--- config.mk ---
export PLATFORM = asap7
export DESIGN_NAME = sample_capture_ctrl
export DESIGN_NICKNAME = d
export VERILOG_FILES = /design/src/rtl/sample_capture_ctrl.sv
export SDC_FILE = /design/constraint.sdc
export NUM_CORES = 1
export LEC_CHECK = 0
export ABC_CLOCK_PERIOD_IN_PS = 800
export CAP_MARGIN = 10
export CORE_MARGIN = 1
export CORE_UTILIZATION = 37
export CORNER = TC
export DETAILED_ROUTE_END_ITERATION = 10
export DONT_BUFFER_PORTS = 1
export GPL_TIMING_DRIVEN = 0
export HOLD_SLACK_MARGIN = 3.0
export PLACE_DENSITY = 0.63
export SYNTH_ARGS = -nofsm -noshare
export SYNTH_HDL_FRONTEND = slang
export SYNTH_SLANG_ARGS = --single-unit
--- constraint.sdc ---
# times in ps, capacitances in fF
create_clock -name Fg_CLK -period 800 [get_ports Fg_CLK]
set_clock_uncertainty 10 [all_clocks]
set_input_delay 40 -clock Fg_CLK [delete_from_list [all_inputs] [get_ports Fg_CLK]]
set_output_delay 40 -clock Fg_CLK [all_outputs]
set_load 5 [all_outputs]
--- src/rtl/sample_capture_ctrl.sv ---
// One-shot capture of decimated DDS samples into an external sample RAM with an optional
// rising-level trigger, followed by a valid/ready readout of the whole buffer.
module sample_capture_ctrl #(
    parameter int ADDR_W = 8,
    parameter int DATA_W = 8
) (
    input  logic              Fg_CLK,
    input  logic              RESETn,
    input  logic              Start,
    input  logic              Abort,
    input  logic              TrigEn,
    input  logic [DATA_W-1:0] TrigLevel,
    input  logic              SampleEn,
    input  logic [DATA_W-1:0] SampleIn,
    output logic              WrEn,
    output logic [ADDR_W-1:0] WrAddr,
    output logic [DATA_W-1:0] WrData,
    output logic [ADDR_W-1:0] RdAddr,
    input  logic [DATA_W-1:0] RdData,
    output logic              OutValid,
    output logic [DATA_W-1:0] OutData,
    output logic              OutLast,
    input  logic              OutReady,
    output logic              Busy,
    output logic              Done
);

    typedef enum logic [2:0] {
        IDLE    = 3'd0,
        ARM     = 3'd1,
        CAPTURE = 3'd2,
        RD_ADDR = 3'd3,
        RD_WAIT = 3'd4,
        RD_OUT  = 3'd5
    } state_t;

    state_t            state, state_nxt;
    logic [ADDR_W:0]   count, count_nxt;
    logic [DATA_W-1:0] prev, prev_nxt;
    logic              prev_valid, prev_valid_nxt;

    logic              wr_en_nxt;
    logic [ADDR_W-1:0] wr_addr_nxt;
    logic [DATA_W-1:0] wr_data_nxt;
    logic [ADDR_W-1:0] rd_addr_nxt;
    logic              out_valid_nxt;
    logic [DATA_W-1:0] out_data_nxt;
    logic              out_last_nxt;
    logic              busy_nxt;
    logic              done_nxt;

    // Rising crossing needs a previous sample below the level and the current one at/above it.
    function automatic logic trig_cross(input logic              have_prev,
                                        input logic [DATA_W-1:0] prev_s,
                                        input logic [DATA_W-1:0] cur_s,
                                        input logic [DATA_W-1:0] level);
        return have_prev && (prev_s < level) && (cur_s >= level);
    endfunction

    always_comb begin
        state_nxt      = state;
        count_nxt      = count;
        prev_nxt       = prev;
        prev_valid_nxt = prev_valid;
        wr_en_nxt      = 1'b0;
        wr_addr_nxt    = WrAddr;
        wr_data_nxt    = WrData;
        rd_addr_nxt    = RdAddr;
        out_valid_nxt  = OutValid;
        out_data_nxt   = OutData;
        out_last_nxt   = OutLast;
        done_nxt       = 1'b0;

        case (state)
            IDLE: begin
                if (Start) begin
                    state_nxt      = ARM;
                    count_nxt      = '0;
                    prev_valid_nxt = 1'b0;
                end
            end
            ARM: begin
                if (SampleEn) begin
                    if (!TrigEn || trig_cross(prev_valid, prev, SampleIn, TrigLevel)) begin
                        wr_en_nxt   = 1'b1;
                        wr_addr_nxt = '0;
                        wr_data_nxt = SampleIn;
                        count_nxt   = (ADDR_W+1)'(1);
                        state_nxt   = CAPTURE;
                    end
                    if (TrigEn) begin
                        prev_nxt       = SampleIn;
                        prev_valid_nxt = 1'b1;
                    end
                end
            end
            CAPTURE: begin
                if (SampleEn) begin
                    wr_en_nxt   = 1'b1;
                    wr_addr_nxt = count[ADDR_W-1:0];
                    wr_data_nxt = SampleIn;
                    count_nxt   = count + (ADDR_W+1)'(1);
                    if (&count[ADDR_W-1:0]) begin
                        state_nxt   = RD_ADDR;
                        rd_addr_nxt = '0;
                    end
                end
            end
            // RdAddr already holds the index here; the RAM returns it during RD_WAIT.
            RD_ADDR: state_nxt = RD_WAIT;
            RD_WAIT: begin
                state_nxt     = RD_OUT;
                out_data_nxt  = RdData;
                out_valid_nxt = 1'b1;
                out_last_nxt  = &RdAddr;
            end
            RD_OUT: begin
                if (OutValid && OutReady) begin
                    out_valid_nxt = 1'b0;
                    out_last_nxt  = 1'b0;
                    if (OutLast) begin
                        done_nxt  = 1'b1;
                        state_nxt = IDLE;
                    end else begin
                        rd_addr_nxt = RdAddr + ADDR_W'(1);
                        state_nxt   = RD_ADDR;
                    end
                end
            end
            default: state_nxt = IDLE;
        endcase

        // Abort overrides everything, including a coincident write or final handshake.
        if (Abort) begin
            state_nxt      = IDLE;
            wr_en_nxt      = 1'b0;
            out_valid_nxt  = 1'b0;
            out_last_nxt   = 1'b0;
            done_nxt       = 1'b0;
            count_nxt      = '0;
            prev_nxt       = '0;
            prev_valid_nxt = 1'b0;
            rd_addr_nxt    = '0;
        end

        busy_nxt = (state_nxt != IDLE);
    end

    always_ff @(posedge Fg_CLK or negedge RESETn) begin
        if (!RESETn) begin
            state      <= IDLE;
            count      <= '0;
            prev       <= '0;
            prev_valid <= 1'b0;
            WrEn       <= 1'b0;
            WrAddr     <= '0;
            WrData     <= '0;
            RdAddr     <= '0;
            OutValid   <= 1'b0;
            OutData    <= '0;
            OutLast    <= 1'b0;
            Busy       <= 1'b0;
            Done       <= 1'b0;
        end else begin
            state      <= state_nxt;
            count      <= count_nxt;
            prev       <= prev_nxt;
            prev_valid <= prev_valid_nxt;
            WrEn       <= wr_en_nxt;
            WrAddr     <= wr_addr_nxt;
            WrData     <= wr_data_nxt;
            RdAddr     <= rd_addr_nxt;
            OutValid   <= out_valid_nxt;
            OutData    <= out_data_nxt;
            OutLast    <= out_last_nxt;
            Busy       <= busy_nxt;
            Done       <= done_nxt;
        end
    end

endmodule

==> results of run 1 <==
[cell type report]
| class | count | area share |
|---|---|---|
| Inverter | 69 | 0.05191 |
| Multi-Input combinational cell | 211 | 0.3771 |
| Tie cell | 57 | 0.04288 |
| Buffer | 14 | 0.02031 |
| Clock buffer | 16 | 0.03485 |
| Sequential cell | 57 | 0.3716 |
| Timing Repair Buffer | 48 | 0.06018 |
| Tap cell | 82 | 0.04112 |
[layer usage]
| layer | global-route usage | part of all wire | up-vias | wire (um) |
|---|---|---|---|---|
| M1 | - | - | 1361 | - |
| M2 | 0.1541 | 0.37 | 1962 | 378 |
| M3 | 0.1324 | 0.46 | 208 | 466 |
| M4 | 0.03759 | 0.13 | 38 | 127 |
| M5 | 0.02319 | 0.037 | 0 | 37 |
| M6 | 0 | 0 | 0 | 0 |
| M7 | 0 | 0 | - | 0 |
[worst max-delay path by stage]
stage                   from   endpoint  slack [ps]
global route        count[0]  RdAddr[5]         423
CTS                 count[0]  RdAddr[5]         435
floorplan           count[0]  RdAddr[5]         457
finish              count[0]  RdAddr[5]         433
global placement    count[0]  RdAddr[5]         435
detailed placement  count[0]  RdAddr[5]         431
[power groups by stage]
stage	clock, mW	combinational (mW)	sequential (mW)
6_report	0.0755	0.0770	0.0770
5_1_grt	0.0797	0.0800	0.0776
4_1_cts	0.0770	0.0766	0.0770
3_5_place_dp	0	0.0668	0.0787
3_3_place_gp	0	0.0665	0.0786
2_1_floorplan	0	0.0618	0.0783
[timing repair]
item	in CTS	in global routing
hold buffers	42	6
endpoints found under the hold margin	87	6
setup endpoints to repair	0	0
[cells in the final DEF (no fill, tap or decap), drive strengths merged, types with 12 or more instances in the layout]
cell type,count
AO21,30
TIEHI,57
NOR2,12
AND2,33
DFFASRHQN,57
AO32,13
INV,69
BUF,78
OR3,15
AO22,18
[through the flow]
stage / hold WS, ps / instance area, um^2 / power (mW) / instances / setup slack, ps
6_report: 4.086 / 58.15 / 0.2295 / 554 / 432.6
3_3_place_gp: 9.819 / 52.62 / 0.1451 / 490 / 434.8
3_5_place_dp: 9.753 / 52.62 / 0.1455 / 490 / 431.2
5_1_grt: 3.824 / 58.15 / 0.2373 / 554 / 423.4
2_1_floorplan: 8.837 / 50.23 / 0.1401 / 408 / 457.0
4_1_cts: 3.804 / 57.71 / 0.2306 / 548 / 435.4
[flip-flops by register name, indices dropped and copies added (netlist names)]
register    flops
Busy            1
Done            1
OutData         8
OutLast         1
OutValid        1
RdAddr          8
WrAddr          8
WrData          8
WrEn            1
count           8
prev            8
prev_valid      1
state           3
[Yosys cell counts (all sizes together) (8+ instances only)]
library cell / count / share of area
NOR2: 12 / 0.022
AO32: 13 / 0.032
AND3: 11 / 0.020
BUF: 14 / 0.025
OA21: 11 / 0.023
DFFASRHQN: 57 / 0.45
AO22: 18 / 0.052
AOI21: 8 / 0.020
INV: 69 / 0.063
NAND2: 10 / 0.018
AO21: 30 / 0.055
AND2: 33 / 0.060
OR2: 9 / 0.016
OR3: 15 / 0.027
OA211: 10 / 0.024
[cell families after synthesis]
group           count (synthesis)
flops                          57
simple gates                   97
buf+inv                        83
xor+xnor                        6
fa+ha+maj                       3
other cells                     1
compound gates                105
[worst max-delay path, cell delays in order (launching register included)]
cell         delay [ps]
DFFASRHQNx1          76
OR4x1                57
OR3x1                45
NOR2x1               24
AO21x1               28
AO21x1               40
NAND2x1              14
OR4x1                42
OAI21x1              10
==> impl_metrics.csv, run 1 <==
group,metric,value,unit
run_status,status,"completed",
critical_path,rrSetupSlack,433,ps
min_path,hold_path_depth,2,
power,internal_power,149.5,uW
critical_path,path_class,"reg -> reg",
sta,hold_viol,0,
placed_design,hpwl,718.5,um
sta,finalMaxSlewViolations,0,
sta,worst_pin_slew,252.7,ps
yosys,synthCells,352,
yosys,syn_avg_cell_area,0.1357,um^2
clock_tree,htreeDepth,3,
min_path,whs_endpoint,"prev[0]",
power,p_seq_frac,0.335,
critical_path,rr_startpoint,"count[0]",
grt,grt_max_degree,58,
power,vdd.ir_drop.worst,2.927,mV
drt,drcViolationCount,0,
drt,finalWirelength,1009,um
critical_path,rr_worst_depth,8,
critical_path,worstSetupEndpointType,"flip-flop",
yosys,synth_seq_area_share,0.4522,
sta,fin_setup_tns,0,ps
drt,drtAntennaViolNets,0,
yosys,synth_area,47.78,um^2
floorplan,initial_core_util,0.3824,
clock_tree,clkSlewWorstSetupHoldPaths,20,ps
clock_tree,cts_setup_buffers,0,
sta,setup_viol,0,
clock_tree,cts_resized,0,
power,power_density,3947,nW/um^2
floorplan,die_w,13.36,um
yosys,synth_simple_gate_area_frac,0.1803,
grt,grtUsageTotal,0.07019,
floorplan,die_h,13.36,um
clock_tree,cts_tree,"done",
critical_path,critPathLaunchType,"flip-flop",
floorplan,core.rowCount,41,
final_layout,area_delta_synth_final,21.70,%
clock_tree,clock_latency,61,ps
final_layout,fillCellCount,643,
placed_design,gp_congestion,0.5313,
clock_tree,root_buffer,"BUFx4",
yosys,ys_async_sr_fraction,1.000,
sta,period_share,0.4593,
yosys,postSynth.topFlopCell,"DFFASRHQNx1",
clock_tree,numCtsBuffers,9,
drt,drt_pass1_iterations,2,
power,switching_share,0.3485,
power,combPwrFrac,0.336,
yosys,synth_comb_area_leader,"compound AO/OA/AOI/OAI gates",
sta,slew_headroom,0.2102,
grt,grt_pass1_vias,3269,
yosys,yosys_warnings,1,
drt,vias,3569,
run,cap_violations,0,
sta,rsz0062_at_grt,"no",
power,cellLeakagePower,40.84,nW
floorplan,core_area,124.9,um^2
power,power.share.clock,0.329,
floorplan,fp.dieArea,178.6,um^2
yosys,yosys_register_bits,57,
floorplan,ioPinCount,68,
critical_path,worstPathRequired,832,ps
clock_tree,cts_sinks,57,
power,net-switching-power,79.96,uW
sta,fin_crit,367.4,ps
yosys,synth_fa_ha_area_frac,0.008239,
critical_path,crit_fanout,7,
grt,grt_pass1_wl,1587,um
min_path,hold_start,"TrigEn",
yosys,synth.distinct_cells,31,
clock_tree,ctsLongestPathBuffers,2,
final_layout,drive_above_1_share,0.3390,
drt,drt_iter0_markers,51,
final_layout,seq_area,21.61,um^2
critical_path,cp.arrival,400,ps
placed_design,portBuffers,0,
drt,viasPerCell,6.442,
final_layout,multiInputGateArea,21.93,um^2
yosys,synth-xor-area-share,0.02075,
final_layout,utilization,0.4654,
min_path,worstHoldPathType,"in -> reg",
final_layout,diodes,0,
final_layout,nets,498,
grt,gr-total-overflow,0,
drt,wl_per_cell,1.821,um
yosys,synth_compound_area_frac,0.2496,
sta,max_freq,2721,MHz
critical_path,r2r-end,"RdAddr[5]",
Power figures use the tool's default switching activity.
==> run 2: changes to the inputs <==
--- a/config.mk
+++ b/config.mk
@@ -5,7 +5,7 @@
 export SDC_FILE = /design/constraint.sdc
 export NUM_CORES = 1
 export LEC_CHECK = 0
-export ABC_CLOCK_PERIOD_IN_PS = 800
+export ABC_CLOCK_PERIOD_IN_PS = 360
 export CAP_MARGIN = 10
 export CORE_MARGIN = 1
 export CORE_UTILIZATION = 37
==> constraint.sdc (replaced) <==
# times in ps, capacitances in fF
create_clock -name Fg_CLK -period 360 [get_ports Fg_CLK]
set_clock_uncertainty 10 [all_clocks]
set_input_delay 18 -clock Fg_CLK [delete_from_list [all_inputs] [get_ports Fg_CLK]]
set_output_delay 18 -clock Fg_CLK [all_outputs]
set_load 5 [all_outputs]
==> run 2 against run 1 <==
Net effect:
- clock power is 120% higher
- die area is the same
- worst hold slack improved by 0.61 ps
- via count grew 4.6%
- critical endpoint is now count[3]
- non-clock buffer count is 32 higher
- setup slack got worse by 420 ps
- clock-buffer cell count unchanged
- largest power group is now combinational cells
==> impl_metrics.csv, run 2 (synthesized netlist as in run 1, its figures left out) <==
group,metric,value,unit
sta,finalMaxSlewViolations,0,
power,vdd.ir_drop.worst,5.879,mV
sta,setup_viol,0,
drt,drtAntennaViolNets,0,
power,power_density,8550,nW/um^2
clock_tree,cts_resized,0,
critical_path,crit_path_frequent_cell,"AO21x1",
floorplan,core_area,124.9,um^2
floorplan,die_h,13.36,um
placed_design,hpwl,718.5,um
drt,finalWirelength,1054,um
final_layout,utilization,0.4845,
clock_tree,clock_latency,61,ps
drt,wl_per_cell,1.799,um
critical_path,cp_top_family,"compound AO/OA/AOI/OAI gates",
critical_path,cp-startpoint,"prev[7]",
clock_tree,cts_sinks,57,
min_path,hold_start,"SampleIn[5]",
final_layout,seq_area,21.61,um^2
clock_tree,cts_tree,"done",
critical_path,slowest_delay,74,ps
drt,vias,3734,
critical_path,cp.arrival,384,ps
critical_path,worstPathRequired,393,ps
sta,period_share,0.9760,
power,total_power,517.6,uW
final_layout,final_common_cell,"BUFx2",
final_layout,multiInputGateArea,21.93,um^2
critical_path,crit_fanout,10,
clock_tree,clkSlewWorstSetupHoldPaths,20,ps
grt,grt_pass1_vias,3536,
floorplan,initial_core_util,0.3824,
sta,rsz0062_at_grt,"no",
drt,wl_m4,132,um
floorplan,ioPinCount,68,
critical_path,crit_chain,"XOR2x2 > NAND2x1 > OR3x1 > AO21x1 > AND4x2 > AO21x2 > BUFx6f > OAI21x1 > AO21x1",
power,cellLeakagePower,44.37,nW
drt,drcViolationCount,0,
min_path,worstHoldPathType,"in -> reg",
sta,hold_viol,0,
placed_design,portBuffers,0,
final_layout,fillCellCount,647,
final_layout,final_cell_mix,"BUFx2, INVx1, DFFASRHQNx1, TIEHIx1, AND2x2",
sta,slew_headroom,0.2106,
clock_tree,root_buffer,"BUFx4",
clock_tree,numCtsBuffers,9,
floorplan,core.rowCount,41,
sta,max_freq,2846,MHz
clock_tree,htreeDepth,3,
final_layout,diodes,0,
critical_path,worstSetupEndpointType,"flip-flop",
critical_path,cp_num_buf_inv,1,
floorplan,fp.dieArea,178.6,um^2
grt,grt_max_degree,58,
drt,drt_pass1_iterations,3,
run_status,status,"completed",
drt,viasPerCell,6.372,
drt,route.m3.wl,492,um
placed_design,gp_congestion,0.5313,
sta,fin_crit,351.4,ps
grt,grtUsageTotal,0.07405,
critical_path,path_class,"reg -> reg",
drt,wl_m2,390,um
critical_path,rr_startpoint,"prev[7]",
run,cap_violations,0,
drt,drt_iter0_markers,86,
sta,worst_pin_slew,252.6,ps
clock_tree,ctsLongestPathBuffers,2,
critical_path,cp_slowest_cell,"DFFASRHQNx1",
final_layout,drive_above_1_share,0.3810,
final_layout,area_delta_synth_final,26.70,%
grt,gr-total-overflow,0,
floorplan,die_w,13.36,um
final_layout,nets,530,
grt,grt_pass1_wl,1694,um
critical_path,critPathLaunchType,"flip-flop",
-- run 2: worst paths after layout --
check                            endpoint  depth (start not counted)  slack, ps
worst max-delay path             count[3]                          9          9
min in group asynchronous         prev[2]                          2         10
worst min-delay path            WrData[5]                          4          5
worst min register to register  WrAddr[7]                          1         49
max in group asynchronous        OutValid                          2        278
worst max register to register   count[3]                          9          9
-- run 2: area by class of cell --
| class | instances | area share |
|---|---|---|
| multi-input combinational | 211 | 0.3622 |
| sequential | 57 | 0.3569 |
| timing repair buffer | 80 | 0.09730 |
| inverter | 69 | 0.04986 |
| tie | 57 | 0.04118 |
| tap | 82 | 0.03950 |
| clock buffer | 16 | 0.03348 |
| buffer | 14 | 0.01951 |
-- run 2: where the power goes --
| part | leakage [nW] | total (mW) | switching, mW | internal [mW] |
|---|---|---|---|---|
| logic | 33.2 | 0.179 | 0.107 | 0.0717 |
| clock network | 2.61 | 0.168 | 0.0654 | 0.103 |
| registers | 8.52 | 0.170 | 0.00816 | 0.162 |
| total | 44.4 | 0.518 | 0.181 | 0.337 |
-- run 2: through the flow --
stage	area [um^2]	hold slack, ps	instances	setup WS [ps]	setup TNS [ps]
5_1_grt	60.54	3.279	586	3.672	0
4_1_cts	60.39	3.040	584	10.83	0
6_report	60.54	4.694	586	8.632	0
2_1_floorplan	50.23	-13.16	408	16.99	0
3_3_place_gp	52.62	-12.18	490	-5.175	-5.175
3_5_place_dp	52.62	-12.25	490	-8.759	-8.759
-- run 2: layer usage --
metal | track usage | up-vias | part of all wire
M3 | 0.1421 | 229 | 0.47
M7 | 0 | - | 0
M4 | 0.03871 | 41 | 0.13
M1 | - | 1425 | -
M6 | 0 | 0 | 0
M5 | 0.02365 | 0 | 0.037
M2 | 0.1611 | 2039 | 0.37
-- run 2: timing repair --
| item | in CTS | in global routing |
|---|---|---|
| hold endpoints to repair | 98 | 2 |
| hold buffers | 74 | 2 |
| setup buffers | 4 | 0 |
| setup endpoints to repair | 1 | 0 |
-- run 2: tightest hold or removal path, delay by kind of cell --
family	cells	cell delay, ps
compound gates	1	21
buf+inv	3	52
==> run 3: changes to the inputs <==
==> constraint.sdc (replaced) <==
# times in ps, capacitances in fF
create_clock -name Fg_CLK -period 360 [get_ports Fg_CLK]
set_clock_uncertainty 10 [all_clocks]
set_input_delay 108 -clock Fg_CLK [delete_from_list [all_inputs] [get_ports Fg_CLK]]
set_output_delay 108 -clock Fg_CLK [all_outputs]
set_load 5 [all_outputs]
==> run 3 against run 2 <==
Net effect:
- clock power is 2% higher
- largest cell class unchanged
- combinational power is 16% lower
- first-iteration DRC count stayed put
- total power is 4.8% lower
- global-route usage down 0.65 points
- non-clock buffer count down 74
- core utilization down 4.3 points
- via count down 9.0%
- worst hold slack better by 7.2 ps
==> impl_metrics.csv, run 3 (synthesized netlist as in run 1, its figures left out) <==
group,metric,value,unit
run_status,status,"completed",
critical_path,cp.arrival,377,ps
final_layout,final_common_cell,"INVx1",
critical_path,crit_fanout,10,
floorplan,core.rowCount,41,
critical_path,crit_chain,"OA211x2 > OR3x1 > AO21x1 > AO21x1 > AND4x2 > AO21x2 > NAND2x1 > BUFx3 > AO32x1",
sta,rsz0062_at_grt,"no",
sta,max_freq,2902,MHz
power,power.share.clock,0.349,
drt,vias,3397,
sta,setup_ws,15.47,ps
critical_path,path_class,"reg -> reg",
clock_tree,cts_tree,"done",
grt,gr-total-overflow,0,
drt,finalWirelength,977,um
sta,slew_headroom,0.7611,
sta,fin_crit,344.5,ps
clock_tree,numCtsBuffers,9,
clock_tree,clkSlewWorstSetupHoldPaths,20,ps
clock_tree,cts_sinks,57,
power,net-switching-power,169.8,uW
drt,drcViolationCount,0,
sta,setup_viol,0,
floorplan,die_w,13.36,um
clock_tree,ctsLongestPathBuffers,2,
grt,grt_max_degree,58,
grt,grt_pass1_vias,3086,
clock_tree,hold_buffers,0,
critical_path,slowest_delay,61,ps
sta,finalMaxSlewViolations,0,
critical_path,worstPathRequired,393,ps
grt,grt_pass1_wl,1539,um
critical_path,cp_slowest_cell,"DFFASRHQNx1",
clock_tree,clock_latency,61,ps
clock_tree,root_buffer,"BUFx4",
final_layout,design_area,55.21,um^2
clock_tree,htreeDepth,3,
final_layout,drive_above_1_share,0.2751,
floorplan,ioPinCount,68,
critical_path,critPathLaunchType,"flip-flop",
floorplan,die_h,13.36,um
power,internal_power,323.1,uW
final_layout,final_cell_mix,"INVx1, DFFASRHQNx1, TIEHIx1",
placed_design,gp_congestion,0.5737,
power,combPwrFrac,0.306,
power,vdd.ir_drop.worst,4.839,mV
drt,wl_per_cell,1.912,um
final_layout,area_delta_synth_final,15.56,%
floorplan,initial_core_util,0.3824,
sta,period_share,0.9570,
critical_path,crit_path_frequent_cell,"AO21x1",
final_layout,nets,456,
sta,fin_setup_tns,0,ps
power,p_seq_frac,0.345,
drt,viasPerCell,6.648,
power,cellLeakagePower,38.54,nW
sta,hold_viol,0,
floorplan,core_area,124.9,um^2
drt,drt_iter0_markers,86,
sta,worst_pin_slew,76.45,ps
critical_path,worstSetupEndpointType,"flip-flop",
placed_design,placed_cell_area,52.62,um^2
power,total_power,492.9,uW
floorplan,fp.dieArea,178.6,um^2
placed_design,place_ws,-26.60,ps
placed_design,hpwl,726.3,um
grt,grtUsageTotal,0.06758,
placed_design,portBuffers,0,
run,cap_violations,0,
final_layout,diodes,0,
drt,drtAntennaViolNets,0,
min_path,worstHoldPathType,"in -> async",
drt,drt_pass1_iterations,4,
power,power_density,8927,nW/um^2
power,switching_share,0.3445,
==> run 3: changes by cell type in the layout (fill, tap and decap cells not counted) <==
cell / before / now
AO21x1: 29 / 28
AO21x2: 1 / 2
BUFx2: 89 / 11
BUFx3: 5 / 7
BUFx8: 2 / 3
==> run 3: per-stage QoR <==
| stage | instances | util | hold WS, ps |
|---|---|---|---|
| 4_1_cts | 508 | 0.4397 | 10.08 |
| 2_1_floorplan | 408 | - | 45.60 |
| 3_3_place_gp | 490 | 0.4212 | 48.06 |
| 5_1_grt | 511 | 0.4419 | 7.293 |
| 3_5_place_dp | 490 | 0.4212 | 48.51 |
| 6_report | 511 | 0.4419 | 11.91 |
==> run 3: cell type report <==
| class | instances | area (um^2) |
|---|---|---|
| plain buffers | 14 | 1.181 |
| clock buffers | 15 | 2.056 |
| fillers | 633 | 69.72 |
| inverters | 69 | 3.018 |
| multi-input cells | 211 | 21.94 |
| flip-flops and latches | 57 | 21.61 |
| well taps | 82 | 2.391 |
| tie cells | 57 | 2.493 |
| repair buffers | 6 | 0.5249 |
==> run 3: repair_timing <==
action                     4_1_cts  5_1_grt
setup buffers                    3        3
resized for setup                0        1
setup endpoints to repair        1        1
pin swaps                        0        1
==> run 3: per-layer routing <==
metal	wire length, um	part of all wire	track usage	vias up
M1	-	-	-	1277
M2	378	0.39	0.1512	1863
M3	442	0.45	0.1235	213
M4	114	0.12	0.03647	44
M5	42	0.043	0.02412	0
M6	0	0	0	0
M7	0	0	0	-
==> run 3: power groups by stage <==
stage	clock network (mW)	logic (mW)	registers, mW
2_1_floorplan	0	0.137	0.174
3_3_place_gp	0	0.148	0.175
3_5_place_dp	0	0.149	0.175
4_1_cts	0.175	0.151	0.170
5_1_grt	0.181	0.157	0.171
6_report	0.172	0.151	0.170
==> run 3: worst paths after layout <==
check / start / to / slack [ps] / depth (start not counted)
worst max register to register: prev[0] / WrAddr[0] / 15 / 9
worst min-delay path: RESETn / OutData[7] / 12 / 0
worst max-delay path: prev[0] / WrAddr[0] / 15 / 9
min in group Fg_CLK: OutReady / Done / 35 / 1
max in group asynchronous: RESETn / WrAddr[5] / 300 / 0
worst min register to register: WrAddr[7] / WrAddr[7] / 48 / 1
==> run 3: critical path: cells and delay by family, from the launching register on <==
| kind | cells | cell delay [ps] |
|---|---|---|
| AOI/OAI and AO/OA | 5 | 145 |
| and+or+nand+nor | 3 | 73 |
| DFF | 1 | 61 |
| buffers and inverters | 1 | 35 |
